===== src/rtl/alu_issue.sv =====
// Operand-issue and writeback stage around a combinational ALU: bypassed register
// reads feed a registered E stage, whose ALU result is captured in W and retired.
module alu_issue #(
    parameter int N    = 32,
    parameter int NREG = 32
) (
    input  logic                    clock,
    input  logic                    reset,
    input  logic                    in_valid,
    output logic                    in_ready,
    input  logic [$clog2(NREG)-1:0] in_rs,
    input  logic [$clog2(NREG)-1:0] in_rt,
    input  logic [$clog2(NREG)-1:0] in_rd,
    input  logic [N-1:0]            in_imm,
    input  logic                    in_bsel,
    input  logic [4:0]              in_alufn,
    input  logic                    in_wr,
    output logic [N-1:0]            A,
    output logic [N-1:0]            B,
    output logic [4:0]              ALUfn,
    input  logic [N-1:0]            R,
    input  logic                    Z,
    output logic                    out_valid,
    input  logic                    out_ready,
    output logic [N-1:0]            out_result,
    output logic                    out_zero,
    output logic [$clog2(NREG)-1:0] out_rd
);
    localparam int IW = $clog2(NREG);

    logic          e_valid;
    logic          e_wr;
    logic [IW-1:0] e_rd;
    logic          w_wr;
    logic          w_free;
    logic          e_free;
    logic          issue;
    logic          retire;
    logic [N-1:0]  op_a;
    logic [N-1:0]  op_b;
    logic [N-1:0]  regs [NREG];
    logic [NREG-1:0] wr_en;

    assign w_free   = ~out_valid | out_ready;
    assign e_free   = ~e_valid | w_free;
    assign in_ready = e_free;
    assign issue    = in_valid & in_ready;
    assign retire   = out_valid & out_ready;

    // Youngest producer wins: E (live ALU result) before W before the file.
    always_comb begin
        op_a = regs[in_rs];
        if (in_rs == '0)
            op_a = '0;
        else if (e_valid && e_wr && e_rd == in_rs)
            op_a = R;
        else if (out_valid && w_wr && out_rd == in_rs)
            op_a = out_result;
    end

    always_comb begin
        op_b = regs[in_rt];
        if (in_bsel)
            op_b = in_imm;
        else if (in_rt == '0)
            op_b = '0;
        else if (e_valid && e_wr && e_rd == in_rt)
            op_b = R;
        else if (out_valid && w_wr && out_rd == in_rt)
            op_b = out_result;
    end

    // Entry 0 never gets a write enable, so it stays at its reset value of zero.
    for (genvar gi = 0; gi < NREG; gi++) begin : g_reg
        assign wr_en[gi] = retire & w_wr & (out_rd == IW'(gi)) & (gi != 0);

        always_ff @(posedge clock) begin
            if (reset)
                regs[gi] <= '0;
            else if (wr_en[gi])
                regs[gi] <= out_result;
        end
    end

    always_ff @(posedge clock) begin
        if (reset) begin
            e_valid <= 1'b0;
            e_wr    <= 1'b0;
            e_rd    <= '0;
            A       <= '0;
            B       <= '0;
            ALUfn   <= '0;
        end else if (issue) begin
            e_valid <= 1'b1;
            e_wr    <= in_wr;
            e_rd    <= in_rd;
            A       <= op_a;
            B       <= op_b;
            ALUfn   <= in_alufn;
        end else if (e_free) begin
            e_valid <= 1'b0;
        end
    end

    always_ff @(posedge clock) begin
        if (reset) begin
            out_valid  <= 1'b0;
            out_result <= '0;
            out_zero   <= 1'b0;
            out_rd     <= '0;
            w_wr       <= 1'b0;
        end else if (e_valid && w_free) begin
            out_valid  <= 1'b1;
            out_result <= R;
            out_zero   <= Z;
            out_rd     <= e_rd;
            w_wr       <= e_wr;
        end else if (w_free) begin
            out_valid  <= 1'b0;
        end
    end

endmodule


===== config.mk =====
export PLATFORM = ihp-sg13g2
export DESIGN_NAME = alu_issue
export DESIGN_NICKNAME = d
export VERILOG_FILES = /design/src/rtl/alu_issue.sv
export SDC_FILE = /design/constraint.sdc
export NUM_CORES = 2
export LEC_CHECK = 0
export ABC_AREA = 1
export BUFFER_PORTS_ARGS = -buffer_cell sg13g2_buf_4
export CORE_MARGIN = 20
export CORE_UTILIZATION = 31
export DETAILED_ROUTE_END_ITERATION = 12
export GPL_TIMING_DRIVEN = 0
export PLACE_DENSITY_LB_ADDON = 0.1
export SETUP_SLACK_MARGIN = 0.4
export SLEW_MARGIN = 0
export SYNTH_ARGS = -nofsm -noshare
export SYNTH_HDL_FRONTEND = slang
export SYNTH_SLANG_ARGS = --single-unit

===== constraint.sdc =====
create_clock -name clock -period 2.55 [get_ports clock]
set_input_delay 0.51 -clock clock [delete_from_list [all_inputs] [get_ports clock]]
set_output_delay 0.51 -clock clock [all_outputs]
set_load 0.03 [all_outputs]

* After elaboration in Yosys (flattened, before gate mapping) *
Memories as Yosys holds them, arrays and structs flattened.
Index checks and enable logic that the tools add are counted.

word-level totals
  input port bits = 91
  register bits after elaboration = 116
  RAM bits = 1024
  logic and storage cells = 264
  output and inout bits = 109
  memories kept = 1

memory list
  memory  words  bits a word  read ports  clocked after memory_dff  write ports  line  source
  regs    32     32           2           0                         32           41    logic [N-1:0] regs [NREG];

cells by class
  equal/unequal tests = 35
  bitwise logic cells = 69
  multiplexer cells = 137
  reductions and logical operators = 11

operators by type and width
  kind                                           number
  two-way mux 32 bit                             38
  two-way mux 1 bit                              99
  == test 5 bit, second input constant           16
  == test 5 x 4 -> 1 bit, second input constant  8
  AND 1 bit                                      34
  OR 1 bit                                       33
  == test 5 x 3 -> 1 bit, second input constant  4
  == test 5 bit                                  4
  == test 5 x 2 -> 1 bit, second input constant  2
  logical NOT 5 bit                              2
  logical AND 1 bit                              7
  == test 5 x 1 -> 1 bit, second input constant  1
  nonzero test 2 bit                             2
  inverter 1 bit                                 2

* Depth between registers and ports, before layout *
  word-level depth = 7
  mapped depth = 17
  gate-level depth less buffers = 14

* Worst setup path before layout *
Ideal clock, no wire load.

  path type = in2reg
  start point = input port in_rs[0]
  end point = register A[15]
  arrival = 1.464 ns
  setup slack = 0.957 ns
  buffers on the path = 6
  cell stages on the path = 16
  cells stage by stage = buf_16 inv_8 buf_16 nor2_2 buf_8 buf_16 buf_16 buf_16 nand2_2 nand3_1 nand3_1 a21oi_2 nand2_2 nand2_1 nand2_2 a21oi_2

on the way
  longest elaborated chain between the ends = 5

ends and longest elaborated chain
  element                                                       line  source
  start, declared                                               11    input logic [$clog2(NREG)-1:0] in_rs,
  branches (longest 4 deep; another with memory (32 x 32 bit))  --
  two-way mux 32 bit (*)                                        53    if (in_rs == '0)
  end signal, assigned                                          97    A <= op_a;
  end, declared                                                 18    output logic [N-1:0] A,

Every way passes the cells marked *.
A chain may end at the register's enable or synchronous reset.

* Worst setup path in the final report *
  start point = input port in_rt[3]
  end point = register B[3]

on the way
  longest elaborated chain between the ends = 6

ends and longest elaborated chain
  element                                                       line  source
  start, declared                                               12    input logic [$clog2(NREG)-1:0] in_rt,
  branches (longest 4 deep; another with memory (32 x 32 bit))  --
  two-way mux 32 bit (*)                                        65    else if (in_rt == '0)
  two-way mux 32 bit (*)                                        63    if (in_bsel)
  end signal, assigned                                          98    B <= op_b;
  end, declared                                                 19    output logic [N-1:0] B,

Marked as above.

==> qor.yml <==
status: "finished with violations"
violations: "max-fanout violations, negative setup slack"
ir_drop_uv: 30100
root_buffer: "buf_16"
final.setup.tns_ns: -0.0213
vias_per_cell: 7.21
netSwitchingFraction_pct: 23.2
first_global_vias: 70700
die_width_um: 671
drive_above_1_share_pct: 16.2
synthMuxAreaShare_pct: 0
die_area_um2: 450000
path_buf_inv: 5
synth_compound_area_share_pct: 16.8
worstPathRequired_ns: 2.88
regArea_um2: 54300
r2r-start: "out_rd[1]$_SDFFE_PP0P_"
syn_area_um2: 123000
grt_max_degree: 17
p_int_w: 0.0368
timing.final.crit_share_pct: 101
io_buffers: 188
ff2ff_path_depth: 14
dp_cells: 10900
critPathTopFamily: "simple AND/OR/NAND/NOR gates"
synthSimpleGateAreaFrac_pct: 26.4
critPathMaxStageDelay_ns: 0.51
hold_viol: 0
drv_fanout: 11
skew_ns: 0.0261
dieHeight_um: 671
endpoint_kind: "register"
grt_pass1_wl_um: 895000
htreeDepth: 5
ys.flop_type: "dfrbpq_1"
synthCells: 8903
slew_headroom_pct: 72.5
hpwl_um: 602000
p_comb_share_pct: 13.2
min_from: "in_alufn[0]"
ys_seq_elements: 1108
drv_slew: 0
cellLeakagePower_nw: 15900
switchingPower_w: 0.0111
place_congestion: 0.688
cpMaxStageDelayCell: "nand3_1"
whs_endpoint: "ALUfn[0]$_SDFFE_PP0P_"
clock.fmax_mhz: 389
synth_comb_area_leader: "simple AND/OR/NAND/NOR gates"
reg2reg_to: "A[9]$_SDFFE_PP0P_"
clk_pin_slew_ns: 0.03
power_density_nw_per_um2: 311
holdBufCountCts: 0
cts-buffers-inserted: 188
seq_power_share_pct: 49.6
nets: 11200
hold_path_depth: 3
multi_input_area_um2: 53900
clock_sinks: 1108
grt_usage_pct: 20.1
clock_path_buffers: 4
core_um2: 395000
initial_core_util_pct: 31.2
wirelength_um: 728000
synth_warnings: 1
overflow: 0
cp_cell_sequence: "buf_4 -> buf_2 -> buf_2 -> buf_2 -> buf_4 -> nand3_1 -> nand2_2 -> nand3_1 -> nand2_2 -> nand2_2 -> a21oi_2"
fillers: 25600
rsz0062_at_grt: "yes"
cts_tree: "done"
layout.cells.non_filler: 11200
syn_area_per_cell_um2: 13.8
rows: 166
arrival_ns: 2.90
cp-start-kind: "input pin"
synthXorXnorAreaFrac_pct: 0.106
critical_path_class: "input pin to register"
boundaryPins: 200
drt_iter0_markers: 11700
p_clk_share_pct: 37.2
num_vias: 80700
rrSetupSlack_ns: 0.45
clock_latency_ns: 0.47
yosysSeqAreaShare_pct: 44.0
area_delta_synth_final_pct: 25.0
power.total_w: 0.0479
holdWs_ns: 0.261
period_minus_slack_ns: 2.57
drtPass1Iterations: 5
fin_ws_ns: -0.0213
antenna_left: 0
worstMarginPinSlew_ns: 0.689
synth.distinct_cells: 35
hold_class: "input pin to register"
antenna_found_initial: 11
maxCapViolCount: 0
drc: 0
setup_viol: 1
wl_per_cell_um: 65.1
taps: 0
worstPathMaxFanout: 8
## repair_timing
| action | in CTS | in global routing |
|---|---|---|
| resized for setup | 810 | 126 |
| pin swaps | 117 | 93 |
| setup buffers | 24 | 15 |
| endpoints found under the setup margin | 69 | 71 |
## cells in the final DEF, fill, tap and decap left out, types with 369 or more instances in the layout
cell	Yosys	layout
nand2_1	2544	2470
o21ai_1	1280	1280
dfrbpq_1	1108	1108
tiehi	1	1108
a21oi_1	812	789
nand3_1	677	677
inv_1	586	586
buf_4	283	585
buf_1	153	562
nor2_1	378	369
## power groups by stage
stage / registers [W] / logic, W / clock network (W)
2_1_floorplan: 0.0240 / 0.00218 / 0
3_3_place_gp: 0.0239 / 0.00498 / 0
6_report: 0.0238 / 0.00632 / 0.0178
4_1_cts: 0.0238 / 0.00587 / 0.0176
5_1_grt: 0.0238 / 0.00628 / 0.0183
3_5_place_dp: 0.0240 / 0.00553 / 0
## how the worst max path moves through the flow
stage               startpoint                  to  cells after the start
global route          in_rs[0]   A[5]$_SDFFE_PP0P_                     19
finish                in_rt[3]   B[3]$_SDFFE_PP0P_                     11
CTS                   in_rs[0]   A[5]$_SDFFE_PP0P_                     20
global placement      in_rt[3]   B[3]$_SDFFE_PP0P_                      9
detailed placement    in_rs[0]   A[5]$_SDFFE_PP0P_                     20
floorplan             in_rs[0]  A[15]$_SDFFE_PP0P_                     16
## cells in the mapped netlist (18+ instances only)
cell type  number  area share, %
buf_16         43            1.6
nand2_1      2544             15
buf_2         207            1.5
nor3_1         80           0.59
a21oi_1       812            6.0
o21ai_1      1280            9.4
buf_4         283            3.3
a22oi_1        54           0.48
buf_8         132            2.5
nand2_2       154            1.4
buf_1         153           0.90
dfrbpq_1     1108             44
inv_2          18           0.11
a21oi_2        75           0.88
inv_1         586            2.6
nor2_2         21           0.19
nand3_1       677            5.0
nor2_1        378            2.2
nor2b_1       175            1.3
nand2b_1       89           0.65
## cell families after synthesis
logic type             after synthesis
AND/OR/NAND/NOR                   4130
other                                1
buffers and inverters             1428
flip-flops                        1108
XOR/XNOR                             9
AO/OA/AOI/OAI                     2227
## tightest hold or removal path, delay by kind of cell
kind,cells,cell delay [ns]
buffers and inverters,1,0.06
AO/OA/AOI/OAI,2,0.12
## per-stage QoR
| stage | instance area [um^2] | setup slack [ns] | util, % |
|---|---|---|---|
| after global placement | 134000 | -0.625 | 33.9 |
| after detailed placement | 139000 | -2.73 | 35.2 |
| final | 154000 | -0.0213 | 39.0 |
| after global routing | 154000 | 0.295 | 38.9 |
| after CTS | 153000 | 0.319 | 38.6 |
| after floorplan | 131000 | 0.957 | - |
## final cells by class
class	count	area share, %
Antenna cell	31	0.110
Buffer	818	8.53
Clock buffer	199	5.86
Clock inverter	1	0.00707
Inverter	610	2.21
Multi-Input combinational cell	6366	35.0
Sequential cell	1108	35.2
Tie cell	1108	5.22
Timing Repair Buffer	952	7.84
## routing by layer
metal	GRT usage, %	wire length, um	vias up
Metal1	-	-	33200
Metal2	37.8	256000	37900
Metal3	33.7	324000	7900
Metal4	5.77	103000	1666
Metal5	3.40	45100	-
## flip-flops by register name (all words and copies together) (netlist names)
| name | cells |
|---|---|
| ALUfn | 5 |
| e_valid | 1 |
| w_wr | 1 |
| e_rd | 5 |
| regs | 992 |
| out_zero | 1 |
| A | 32 |
| e_wr | 1 |
| out_result | 32 |
| out_valid | 1 |
| out_rd | 5 |
| B | 32 |
Note: power is estimated with default switching activity, not from simulation.
